==> src/rtl/f56_bus_arbiter.sv <==
// Round-robin arbiter for the shared FALC56 PHY bus: registered one-hot grants,
// bounded hold time with timeout statistics, and a fixed turnaround gap between owners.
module f56_bus_arbiter #(
    parameter int N_REQ    = 4,
    parameter int OWNER_W  = 2,
    parameter int MAX_HOLD = 64,
    parameter int TURN_CYC = 1,
    parameter int HOLD_W   = 16
) (
    input  logic               PHY_CLK33_I,
    input  logic               PHY_RSTn_I,
    input  logic               ENABLE_I,
    input  logic [N_REQ-1:0]   REQ_I,
    output logic [N_REQ-1:0]   GNT_O,
    output logic               BUS_BUSY_O,
    output logic [OWNER_W-1:0] OWNER_O,
    output logic               TIMEOUT_O,
    output logic [OWNER_W-1:0] TIMEOUT_ID_O,
    output logic [7:0]         TIMEOUT_CNT_O,
    input  logic               CLR_STATS_I
);

    localparam int TURN_W = (TURN_CYC > 1) ? $clog2(TURN_CYC) : 1;
    localparam logic [HOLD_W-1:0]  HOLD_LAST = HOLD_W'(MAX_HOLD - 1);
    localparam logic [TURN_W-1:0]  TURN_LAST = TURN_W'(TURN_CYC - 1);
    localparam logic [OWNER_W:0]   N_REQ_EXT = (OWNER_W + 1)'(N_REQ);

    typedef enum logic [1:0] {IDLE, GRANT, TURN} state_t;

    state_t             state_reg, state_next;
    logic [N_REQ-1:0]   gnt_reg, gnt_next;
    logic               busy_reg;
    logic [OWNER_W-1:0] owner_reg, owner_next;
    logic [OWNER_W-1:0] last_owner_reg, last_owner_next;
    logic [HOLD_W-1:0]  hold_reg, hold_next;
    logic [TURN_W-1:0]  turn_reg, turn_next;
    logic [N_REQ-1:0]   mask_reg, mask_next;
    logic               timeout_reg;
    logic [OWNER_W-1:0] timeout_id_reg, timeout_id_next;
    logic [7:0]         timeout_cnt_reg, timeout_cnt_next;

    logic [N_REQ-1:0]   eligible;
    logic [N_REQ-1:0]   win_onehot;
    logic [OWNER_W-1:0] win_idx;
    logic               win_found;
    logic [OWNER_W:0]   cand_sum;
    logic               arb_now;
    logic               timeout_evt;

    // A timed-out requester stays masked until it lets go of REQ for a cycle.
    genvar gi;
    generate
        for (gi = 0; gi < N_REQ; gi++) begin : g_req
            assign eligible[gi]   = ENABLE_I & REQ_I[gi] & ~mask_reg[gi];
            assign win_onehot[gi] = (win_idx == OWNER_W'(gi));
            assign mask_next[gi]  = REQ_I[gi] &
                                    (mask_reg[gi] | (timeout_evt & (owner_reg == OWNER_W'(gi))));
        end
    endgenerate

    // Scan from farthest to nearest offset so the nearest eligible index after last_owner wins.
    always_comb begin
        win_found = 1'b0;
        win_idx   = '0;
        cand_sum  = '0;
        for (int off = N_REQ; off >= 1; off--) begin
            cand_sum = {1'b0, last_owner_reg} + (OWNER_W + 1)'(off);
            if (cand_sum >= N_REQ_EXT) begin
                cand_sum = cand_sum - N_REQ_EXT;
            end
            if (eligible[cand_sum[OWNER_W-1:0]]) begin
                win_found = 1'b1;
                win_idx   = cand_sum[OWNER_W-1:0];
            end
        end
    end

    always_comb begin
        state_next      = state_reg;
        gnt_next        = gnt_reg;
        owner_next      = owner_reg;
        last_owner_next = last_owner_reg;
        hold_next       = hold_reg;
        turn_next       = turn_reg;
        timeout_evt     = 1'b0;
        arb_now         = 1'b0;

        case (state_reg)
            IDLE: begin
                arb_now = 1'b1;
            end
            GRANT: begin
                // A release on the same edge as the hold limit counts as a release.
                if (!REQ_I[owner_reg]) begin
                    gnt_next   = '0;
                    turn_next  = '0;
                    state_next = TURN;
                end else if (hold_reg == HOLD_LAST) begin
                    gnt_next    = '0;
                    turn_next   = '0;
                    timeout_evt = 1'b1;
                    state_next  = TURN;
                end else begin
                    hold_next = hold_reg + 1'b1;
                end
            end
            TURN: begin
                if (turn_reg == TURN_LAST) begin
                    arb_now    = 1'b1;
                    state_next = IDLE;
                end else begin
                    turn_next = turn_reg + 1'b1;
                end
            end
            default: begin
                state_next = IDLE;
                gnt_next   = '0;
            end
        endcase

        if (arb_now && win_found) begin
            gnt_next        = win_onehot;
            owner_next      = win_idx;
            last_owner_next = win_idx;
            hold_next       = '0;
            state_next      = GRANT;
        end
    end

    always_comb begin
        timeout_id_next  = timeout_evt ? owner_reg : timeout_id_reg;
        timeout_cnt_next = timeout_cnt_reg;
        if (CLR_STATS_I) begin
            timeout_cnt_next = '0;
        end else if (timeout_evt && (timeout_cnt_reg != 8'hFF)) begin
            timeout_cnt_next = timeout_cnt_reg + 8'd1;
        end
    end

    always_ff @(posedge PHY_CLK33_I or negedge PHY_RSTn_I) begin
        if (!PHY_RSTn_I) begin
            state_reg       <= IDLE;
            gnt_reg         <= '0;
            busy_reg        <= 1'b0;
            owner_reg       <= '0;
            last_owner_reg  <= OWNER_W'(N_REQ - 1);
            hold_reg        <= '0;
            turn_reg        <= '0;
            mask_reg        <= '0;
            timeout_reg     <= 1'b0;
            timeout_id_reg  <= '0;
            timeout_cnt_reg <= '0;
        end else begin
            state_reg       <= state_next;
            gnt_reg         <= gnt_next;
            busy_reg        <= |gnt_next;
            owner_reg       <= owner_next;
            last_owner_reg  <= last_owner_next;
            hold_reg        <= hold_next;
            turn_reg        <= turn_next;
            mask_reg        <= mask_next;
            timeout_reg     <= timeout_evt;
            timeout_id_reg  <= timeout_id_next;
            timeout_cnt_reg <= timeout_cnt_next;
        end
    end

    assign GNT_O         = gnt_reg;
    assign BUS_BUSY_O    = busy_reg;
    assign OWNER_O       = owner_reg;
    assign TIMEOUT_O     = timeout_reg;
    assign TIMEOUT_ID_O  = timeout_id_reg;
    assign TIMEOUT_CNT_O = timeout_cnt_reg;

endmodule
==> config.mk <==
export PLATFORM = asap7
export DESIGN_NAME = f56_bus_arbiter
export DESIGN_NICKNAME = d
export VERILOG_FILES = /design/src/rtl/f56_bus_arbiter.sv
export SDC_FILE = /design/constraint.sdc
export NUM_CORES = 1
export LEC_CHECK = 0
export ABC_AREA = 1
export BUFFER_PORTS_ARGS = -buffer_cell BUFx2_ASAP7_75t_R
export CORE_ASPECT_RATIO = 1.1
export CORE_MARGIN = 1
export CORE_UTILIZATION = 34
export CORNER = TC
export CTS_CLUSTER_DIAMETER = 30
export DETAILED_ROUTE_END_ITERATION = 6
export PLACE_DENSITY_LB_ADDON = 0.2
export RECOVER_POWER = 100
export SYNTH_ARGS = -nofsm -noshare
export SYNTH_HDL_FRONTEND = slang
export SYNTH_SLANG_ARGS = --single-unit
==> constraint.sdc <==
# times in ps, capacitances in fF
create_clock -name PHY_CLK33_I -period 360 [get_ports PHY_CLK33_I]
set_clock_uncertainty 5 [all_clocks]
set_input_delay 72 -clock PHY_CLK33_I [delete_from_list [all_inputs] [get_ports PHY_CLK33_I]]
set_output_delay 72 -clock PHY_CLK33_I [all_outputs]
set_load 10 [all_outputs]
==> reports/qor.yml, run 1 <==
sta:
  worst_slew_pin_slew_ps: 135.2
  rsz0062_at_grt: "no"
  tns_ps: 0
  setup_viol: 0
  post-route-min-period_ps: 348.8
  whs_ps: 24.79
  relSlewSlack_pct: 57.74
  slew_viol_final: 0
  final_hold_viol_count: 0
  fmax_mhz: 2867
  fin_crit_sh_pct: 96.88
placed_design:
  io_buffers: 25
  hpwl_um: 550.6
  gp_congestion: 0.5214
  place_area_sq_um: 46.54
die:
  die_area_sq_um: 165.9
  fp.dieW_um: 12.37
  die_h_um: 13.41
  initial_core_util_pct: 35.26
  io_pins: 26
  core_sq_um: 114.2
  num_rows: 41
cells_and_area:
  finalNetCount: 394
  fillers: 615
  layout-drive-gt1-share_pct: 22.22
  fin_area_sq_um: 47.60
  n_antenna_cell: 0
  fin_util_pct: 41.69
  largest_reg_flops: 16
  syn_to_final_growth_pct: 18.26
power:
  p_sw_share_pct: 53.80
  seq_power_share_pct: 21.7
  p_switching_w: 0.0003428
  total_power_w: 0.0006372
  combPwrFrac_pct: 64.1
  p_leak_nw: 33.02
  ir_drop_uv: 5462
  p_int_w: 0.0002944
  clkPwrFrac_pct: 14.2
  power_density_nw_per_um2: 13390
drt:
  vias: 2744
  drc_errors: 0
  dr_wl_m4_um: 50
  first_pass_iters: 3
  antenna_left: 0
  wl_um: 728
  wl_m3_um: 366
  wire_per_inst_um: 1.552
  routedLengthm2_um: 295
  via_per_inst: 5.851
  initialDrtViolationCount: 45
clock_network:
  cts_tree: "done"
  clk_latency_ps: 58
  cts_max_level: 2
  cts.sinks: 42
  postCtsHoldBufs: 0
  clockRootBuffer: "BUFx4"
  cts_resized: 0
  cts_buffers: 5
  clk_path_buf_depth: 2
  clk_pin_slew_worst_paths_ps: 28
  cts_setup_buffers: 0
global_routing:
  grt_max_degree: 30
  grt_pass1_wl_mm: 1.194
  grt_pass1_vias: 2661
  grt_util_all_layers_pct: 5.534
  gr-total-overflow: 0
setup_path:
  cpPeakStageDelay_ps: 92
  critPathRequiredTime_ps: 397
  cp_slowest_cell: "DFFASRHQNx1"
  crit_path_max_fanout: 9
  critPathBufInv: 3
  start_kind: "register"
  crit_chain: "INVx6 -> NOR2x1 -> NAND2x1 -> AND3x1 -> AOI211x1 -> BUFx3 -> INVx1 -> OA21x2 -> AND2x2"
  worstSetupPathType: "register to register"
  critPathCaptureType: "register"
  crit_family: "flip-flops"
  worst_ep_arrival_time_ps: 386
run_status:
  status: "finished, final reports clean"
yosys:
  synth_cell_types: 33
  syn_area_sq_um: 40.26
  async_reset_ff_share_pct: 100.0
  ys_warn_count: 1
  avgSynthCellArea_sq_um: 0.1320
  yosysSeqAreaShare_pct: 39.55
  synth_seq_cells: 42
  synth_ff_type: "DFFASRHQNx1"
  syn_inst: 305
min_path:
  hold_path.class: "input pin to async pin"
flow_run:
  drv_cap: 0
## cell usage in the layout (no fill, tap or decap), types with 3 or more instances in the layout
| master | instances |
|---|---|
| NAND3x1 | 4 |
| AND4x1 | 3 |
| OAI21x1 | 27 |
| NOR2x2 | 4 |
| BUFx4 | 5 |
| AOI211x1 | 5 |
| XOR2x2 | 5 |
| OA21x2 | 12 |
| NAND2x1 | 41 |
| INVx1 | 54 |
| AND3x1 | 17 |
| NOR2x1 | 25 |
| AO21x1 | 16 |
| AOI21x1 | 10 |
| BUFx2 | 29 |
| BUFx3 | 8 |
| DFFASRHQNx1 | 42 |
| OR3x1 | 9 |
| TIEHIx1 | 42 |
| AND2x2 | 10 |
## metrics by stage
stage                     cells  setup WS, ps
final                       469         11.23
after CTS                   465         2.843
after global placement      457         6.871
after global routing        469         2.143
after floorplan             346        -9.825
after detailed placement    457         4.691
## per-layer routing
metal | global-route usage (%) | vias up | part of all wire [%]
M7 | 0 | - | 0
M5 | 1.533 | 0 | 2.2
M2 | 12.43 | 1532 | 41
M1 | - | 1093 | -
M4 | 1.685 | 17 | 6.9
M3 | 11.35 | 102 | 50
M6 | 0 | 0 | 0
## synth_stat cells (2+ instances only)
| master | instances | area share, % |
|---|---|---|
| INVx1 | 52 | 5.7 |
| DFFASRHQNx1 | 42 | 40 |
| NAND2x1 | 41 | 8.9 |
| OAI21x1 | 27 | 7.8 |
| NOR2x1 | 23 | 5.0 |
| AND3x1 | 16 | 3.5 |
| AO21x1 | 16 | 3.5 |
| OA21x2 | 12 | 3.0 |
| AND2x2 | 10 | 2.2 |
| AOI21x1 | 10 | 2.9 |
| OR3x1 | 9 | 2.0 |
| AOI211x1 | 5 | 2.2 |
| NOR2x2 | 5 | 1.8 |
| XOR2x2 | 5 | 2.0 |
| NAND3x1 | 4 | 1.6 |
| AND4x1 | 3 | 0.76 |
| BUFx2 | 3 | 0.54 |
| INVx2 | 3 | 0.43 |
| INVx4 | 3 | 0.65 |
| BUFx6f | 2 | 0.72 |
| NOR3x2 | 2 | 1.4 |
## worst reg2reg max path, stage by stage (launching register included)
cell and delay [ps]:
DFFASRHQNx1 92, INVx6 19, NOR2x1 17, NAND2x1 14, AND3x1 38, AOI211x1 32
BUFx3 44, INVx1 26, OA21x2 28, AND2x2 19
## worst paths after layout
path,from,slack (ps),to,cells after the start
min in group PHY_CLK33_I,REQ_I[2],31,mask_reg[2]$_DFF_PN0_,2
worst max register to register,OWNER_O[0]$_DFFE_PN0P_,11,hold_reg[7]$_DFFE_PN0P_,9
worst max-delay path,OWNER_O[0]$_DFFE_PN0P_,11,hold_reg[7]$_DFFE_PN0P_,9
worst min-delay path,PHY_RSTn_I,25,TIMEOUT_CNT_O[3]$_DFFE_PN0P_,1
max in group asynchronous,PHY_RSTn_I,223,hold_reg[13]$_DFFE_PN0P_,2
worst min register to register,hold_reg[3]$_DFFE_PN0P_,51,hold_reg[3]$_DFFE_PN0P_,1
## power by group through the flow
| stage | combinational, W | sequential (W) | clock (W) |
|---|---|---|---|
| 2_1_floorplan | 0.000352 | 0.000140 | 0 |
| 3_3_place_gp | 0.000401 | 0.000143 | 0 |
| 3_5_place_dp | 0.000401 | 0.000143 | 0 |
| 4_1_cts | 0.000403 | 0.000140 | 0.0000927 |
| 5_1_grt | 0.000432 | 0.000139 | 0.0000968 |
| 6_report | 0.000409 | 0.000138 | 0.0000905 |
## cells by family after synthesis
| group | synth area share (%) |
|---|---|
| AO/OA/AOI/OAI | 20.43 |
| flip-flops | 39.55 |
| buffers and inverters | 8.294 |
| XOR/XNOR | 2.427 |
| AND/OR/NAND/NOR | 29.19 |
| other | 0.1087 |
## layout make-up
class                      count  area (sq um)  area share [%]
multi-input combinational    199         20.97           44.04
sequential                    42         15.92           33.45
timing repair buffer          37         2.814           5.911
inverter                      59         2.770           5.819
tap                           82         2.391           5.023
tie                           42         1.837           3.859
clock buffer                   6        0.7144           1.501
clock inverter                 2        0.1895          0.3982
Note: power is estimated with default switching activity, not from simulation.
==> run 2: changes to the inputs <==
- ABC_AREA: 1 -> unset
- SLEW_MARGIN: unset -> 20
==> reports/qor.yml, run 2 <==
drt:
  initialDrtViolationCount: 59
  via_per_inst: 6.068
  wl_um: 615
  antenna_left: 0
  drc_errors: 0
  wire_per_inst_um: 1.610
  vias: 2318
  first_pass_iters: 3
placed_design:
  place_inst: 374
  hpwl_um: 460.7
  gp_congestion: 0.5214
  io_buffers: 25
power:
  ir_drop_uv: 3835
  seq_power_share_pct: 31.5
  p_sw_share_pct: 46.59
  p_int_w: 0.0002479
  power_density_nw_per_um2: 11410
  combPwrFrac_pct: 50.1
  clkPwrFrac_pct: 18.3
  p_switching_w: 0.0002163
  p_leak_nw: 28.36
  total_power_w: 0.0004643
setup_path:
  r2r-start: "hold_reg[2]$_DFFE_PN0P_"
  cp_slowest_cell: "DFFASRHQNx1"
  start_kind: "register"
  crit_chain: "OR4x2 -> BUFx2 -> OR2x2 -> OA211x2 -> OAI21x1 -> BUFx6f -> AO21x1 -> OA21x2"
  reg2regPathDepth: 8
  cpPeakStageDelay_ps: 75
  critPathRequiredTime_ps: 393
  crit_path_max_fanout: 27
  worstSetupPathType: "register to register"
  reg2reg_slack_ps: 17
  r2r-end: "hold_reg[12]$_DFFE_PN0P_"
  critPathCaptureType: "register"
  worst_ep_arrival_time_ps: 377
die:
  die_area_sq_um: 142.9
  initial_core_util_pct: 34.75
  io_pins: 26
  num_rows: 38
  die_h_um: 12.44
  core_sq_um: 96.96
  fp.dieW_um: 11.49
yosys:
  synth_cell_types: 29
  ys_warn_count: 1
  yosysSeqAreaShare_pct: 47.25
  yosysMostFrequentCell: "DFFASRHQNx1"
  yosys.area.top_type: "DFFASRHQNx1"
  synth_ff_type: "DFFASRHQNx1"
  syn_area_sq_um: 33.69
  synth_seq_cells: 42
  syn_inst: 230
  synth_common_cells: "DFFASRHQNx1 (42), INVx1 (32), OAI21x1 (22)"
  ys_top_cells_by_area: "DFFASRHQNx1 (47%), OAI21x1 (7.6%), OA211x2 (5.2%)"
  async_reset_ff_share_pct: 100.0
  synth_top_area_share_pct: 47.25
  avgSynthCellArea_sq_um: 0.1465
cells_and_area:
  mostFrequentLayoutCells: "DFFASRHQNx1 (42), TIEHIx1 (42), BUFx2 (33)"
  fillers: 532
  layout-drive-gt1-share_pct: 32.68
  largest_reg_flops: 16
  fin_cells: 382
  finalNetCount: 313
  syn_to_final_growth_pct: 20.73
  n_antenna_cell: 0
clock_network:
  postCtsHoldBufs: 0
  clk_pin_slew_worst_paths_ps: 42
  cts.sinks: 42
  cts_resized: 0
  cts_tree: "done"
  clk_latency_ps: 56
  cts_buffers: 5
  clk_path_buf_depth: 2
  cts_max_level: 2
  cts_setup_buffers: 0
  clockRootBuffer: "BUFx2"
sta:
  setup_viol: 0
  worst_slew_pin_slew_ps: 139.0
  rsz0062_at_grt: "no"
  tns_ps: 0
  post-route-min-period_ps: 343.1
  final_hold_viol_count: 0
  relSlewSlack_pct: 56.55
  slew_viol_final: 0
  fin_crit_sh_pct: 95.31
  fmax_mhz: 2914
global_routing:
  grt_pass1_vias: 2216
  grt_util_all_layers_pct: 5.607
  grt.busiest_layer: "M2"
  gr-total-overflow: 0
  use_m2_pct: 12.64
  grt_use_m4_pct: 1.636
  grt_pass1_wl_mm: 1.042
  grtUsagem3_pct: 11.48
  grt_max_degree: 31
min_path:
  holdPathEnd: "TIMEOUT_CNT_O[6]$_DFFE_PN0P_"
  holdCritStartpoint: "CLR_STATS_I"
  hold_path.class: "input pin to register"
  min_delay_path_depth: 2
run_status:
  status: "finished, final reports clean"
flow_run:
  drv_cap: 0
[run 2: cell count changes after synthesis, sizes merged, moves of 5 or more]
cell / previous run / this run
INV: 59 / 32
XOR2: 5 / 0
NAND2: 42 / 10
OA211: 0 / 15
AOI211: 5 / 0
AND3: 18 / 9
AOI21: 10 / 2
OR2: 0 / 12
AO21: 16 / 4
NOR2: 28 / 7
OAI21: 27 / 22
OR4: 1 / 11
[run 2: worst max path at each step]
stage                            start  slack, ps                  endpoint
3_5_place_dp   hold_reg[2]$_DFFE_PN0P_         30  hold_reg[13]$_DFFE_PN0P_
3_3_place_gp   hold_reg[2]$_DFFE_PN0P_         35  hold_reg[13]$_DFFE_PN0P_
6_report       hold_reg[2]$_DFFE_PN0P_         17  hold_reg[12]$_DFFE_PN0P_
2_1_floorplan  hold_reg[0]$_DFFE_PN0P_        -13  hold_reg[15]$_DFFE_PN0P_
4_1_cts        hold_reg[2]$_DFFE_PN0P_         26  hold_reg[15]$_DFFE_PN0P_
5_1_grt        hold_reg[2]$_DFFE_PN0P_          5  hold_reg[13]$_DFFE_PN0P_
[run 2: layout make-up]
cell class / count / area, sq um / area share, %
clock inverters: 1 / 0.07290 / 0.1792
well taps: 76 / 2.216 / 5.448
inverters: 32 / 1.400 / 3.441
repair buffers: 35 / 2.712 / 6.667
tie cells: 42 / 1.837 / 4.516
clock buffers: 7 / 0.7727 / 1.900
flip-flops and latches: 42 / 15.92 / 39.14
multi-input cells: 147 / 15.75 / 38.71
[run 2: layer usage]
| layer | vias to the layer above | wire length, um |
|---|---|---|
| M7 | - | 0 |
| M5 | 0 | 18 |
| M2 | 1318 | 256 |
| M1 | 912 | - |
| M4 | 17 | 34 |
| M6 | 0 | 0 |
| M3 | 71 | 306 |
[run 2: worst max-delay path: cells and delay by family, from the launching register on]
family / cells / cell delay (ps)
AOI/OAI and AO/OA: 4 / 97
buffers and inverters: 2 / 60
DFF: 1 / 75
and+or+nand+nor: 2 / 81
[run 2: logic make-up (layout without fill, tap and decap cells)]
logic type	Yosys count	after routing	share of synthesized area, %
other cells	1	42	0.1298
simple gates	80	80	22.67
xor+xnor	3	3	1.428
compound gates	64	64	22.63
buf+inv	40	75	5.885
flops	42	42	47.25
[run 2: power by group through the flow]
stage          Clock (W)  Combinational [W]  Sequential [W]
3_3_place_gp           0           0.000233        0.000151
2_1_floorplan          0           0.000185        0.000155
3_5_place_dp           0           0.000233        0.000151
5_1_grt        0.0000914           0.000245        0.000149
6_report       0.0000851           0.000233        0.000146
4_1_cts        0.0000870           0.000234        0.000147
[run 2: per-stage QoR]
stage / hold WS [ps] / cell area, sq um / utilization, % / setup slack [ps]
5_1_grt: 10.13 / 40.68 / 41.95 / 5.314
3_3_place_gp: 55.49 / 39.89 / 41.14 / 34.62
2_1_floorplan: 40.33 / 35.50 / - / -13.47
6_report: 14.41 / 40.68 / 41.95 / 16.88
3_5_place_dp: 55.11 / 39.89 / 41.14 / 29.99
4_1_cts: 12.49 / 40.74 / 42.02 / 25.70
==> run 3: changes to the inputs <==
- BUFFER_PORTS_ARGS: -buffer_cell BUFx2_ASAP7_75t_R -> -buffer_cell BUFx3_ASAP7_75t_R
==> reports/qor.yml, run 3 (synthesized netlist as in run 2, its figures left out) <==
run_status:
  status: "finished, final reports clean"
power:
  p_sw_share_pct: 46.52
  ir_drop_uv: 3574
  p_leak_nw: 28.47
  p_int_w: 0.0002500
  seq_power_share_pct: 31.8
  total_power_w: 0.0004675
  clkPwrFrac_pct: 18.1
  p_switching_w: 0.0002175
  power_density_nw_per_um2: 11490
  combPwrFrac_pct: 50.1
min_path:
  holdPathEnd: "TIMEOUT_CNT_O[6]$_DFFE_PN0P_"
  hold_path.class: "input pin to register"
  holdCritStartpoint: "CLR_STATS_I"
  min_delay_path_depth: 2
sta:
  final_hold_viol_count: 0
  fin_crit_sh_pct: 95.19
  slew_viol_final: 0
  post-route-min-period_ps: 342.7
  rsz0062_at_grt: "no"
  relSlewSlack_pct: 37.47
  fmax_mhz: 2918
  whs_ps: 13.74
  worst_slew_pin_slew_ps: 200.1
  setup_viol: 0
  tns_ps: 0
setup_path:
  r2r-end: "hold_reg[6]$_DFFE_PN0P_"
  crit_path_max_fanout: 21
  r2r-start: "hold_reg[3]$_DFFE_PN0P_"
  worstSetupPathType: "register to register"
  reg2regPathDepth: 7
  worst_ep_arrival_time_ps: 391
  start_kind: "register"
  reg2reg_slack_ps: 17
  critPathCaptureType: "register"
  critPathRequiredTime_ps: 408
cells_and_area:
  layout-drive-gt1-share_pct: 32.13
  mostFrequentLayoutCells: "DFFASRHQNx1 (42), TIEHIx1 (42), INVx1 (32)"
  syn_to_final_growth_pct: 20.77
  n_antenna_cell: 0
  fin_cells: 381
  fin_util_pct: 41.97
  largest_reg_flops: 16
  finalNetCount: 312
placed_design:
  place_inst: 373
  hpwl_um: 445
  gp_congestion: 0.5282
  io_buffers: 25
die:
  die_area_sq_um: 142.9
  die_h_um: 12.44
  num_rows: 38
  initial_core_util_pct: 34.75
  fp.dieW_um: 11.49
  io_pins: 26
  core_sq_um: 96.96
drt:
  dr_wl_m4_um: 36
  first_pass_iters: 4
  drc_errors: 0
  vias: 2373
  wire_per_inst_um: 1.614
  wl_um: 615
  dr.max_layer_used: "M5"
  via_per_inst: 6.228
  routedLengthm2_um: 266
  initialDrtViolationCount: 71
  wl_m3_um: 297
  antenna_left: 0
clock_network:
  cts_max_level: 2
  postCtsHoldBufs: 0
  clockRootBuffer: "BUFx2"
  cts_buffers: 5
  clk_pin_slew_worst_paths_ps: 41
  cts.sinks: 42
  clk_path_buf_depth: 2
  cts_tree: "done"
  cts_setup_buffers: 0
  cts_resized: 0
  clk_latency_ps: 55
global_routing:
  gr-total-overflow: 0
  grt_pass1_wl_mm: 1.040
  grt_pass1_vias: 2200
  grt_max_degree: 43
  grt_util_all_layers_pct: 5.527
flow_run:
  drv_cap: 0
[run 3: worst max-delay path by stage]
stage | end | depth (start not counted) | from
CTS | hold_reg[15]$_DFFE_PN0P_ | 6 | hold_reg[3]$_DFFE_PN0P_
floorplan | hold_reg[15]$_DFFE_PN0P_ | 6 | hold_reg[0]$_DFFE_PN0P_
finish | hold_reg[6]$_DFFE_PN0P_ | 7 | hold_reg[3]$_DFFE_PN0P_
detailed placement | hold_reg[15]$_DFFE_PN0P_ | 6 | hold_reg[3]$_DFFE_PN0P_
global route | hold_reg[15]$_DFFE_PN0P_ | 6 | hold_reg[3]$_DFFE_PN0P_
global placement | hold_reg[15]$_DFFE_PN0P_ | 6 | hold_reg[3]$_DFFE_PN0P_
[run 3: per-stage QoR]
| step | area [sq um] | setup slack, ps |
|---|---|---|
| 2_1_floorplan | 35.50 | -13.47 |
| 3_3_place_gp | 40.17 | 27.97 |
| 3_5_place_dp | 40.17 | 23.83 |
| 4_1_cts | 41.01 | 19.06 |
| 5_1_grt | 40.69 | 6.866 |
| 6_report | 40.69 | 17.31 |
[run 3: critical path, stage by stage, from the launching register on]
cell	delay, ps
DFFASRHQNx1	72
OR4x1	58
OR2x2	36
OA211x2	36
OAI21x1	37
BUFx6f	40
OAI21x1	13
OA211x2	37
[run 3: area by class of cell]
class / instances / area [sq um]
Clock buffer: 7 / 0.7727
Clock inverter: 1 / 0.07290
Fill cell: 521 / 56.26
Inverter: 32 / 1.400
Multi-Input combinational cell: 147 / 15.73
Sequential cell: 42 / 15.92
Tap cell: 76 / 2.216
Tie cell: 42 / 1.837
Timing Repair Buffer: 34 / 2.741
[run 3: power by group through the flow]
stage / logic [W] / registers (W) / clock network, W
global route: 0.000245 / 0.000151 / 0.0000912
finish: 0.000234 / 0.000149 / 0.0000848
global placement: 0.000238 / 0.000152 / 0
floorplan: 0.000185 / 0.000155 / 0
detailed placement: 0.000239 / 0.000153 / 0
CTS: 0.000240 / 0.000149 / 0.0000868
[run 3: routing by layer]
| metal | vias to the layer above | global-route usage (%) |
|---|---|---|
| M6 | 0 | 0 |
| M4 | 16 | 1.553 |
| M1 | 910 | - |
| M5 | 0 | 1.363 |
| M7 | - | 0 |
| M3 | 86 | 11.17 |
| M2 | 1361 | 12.89 |
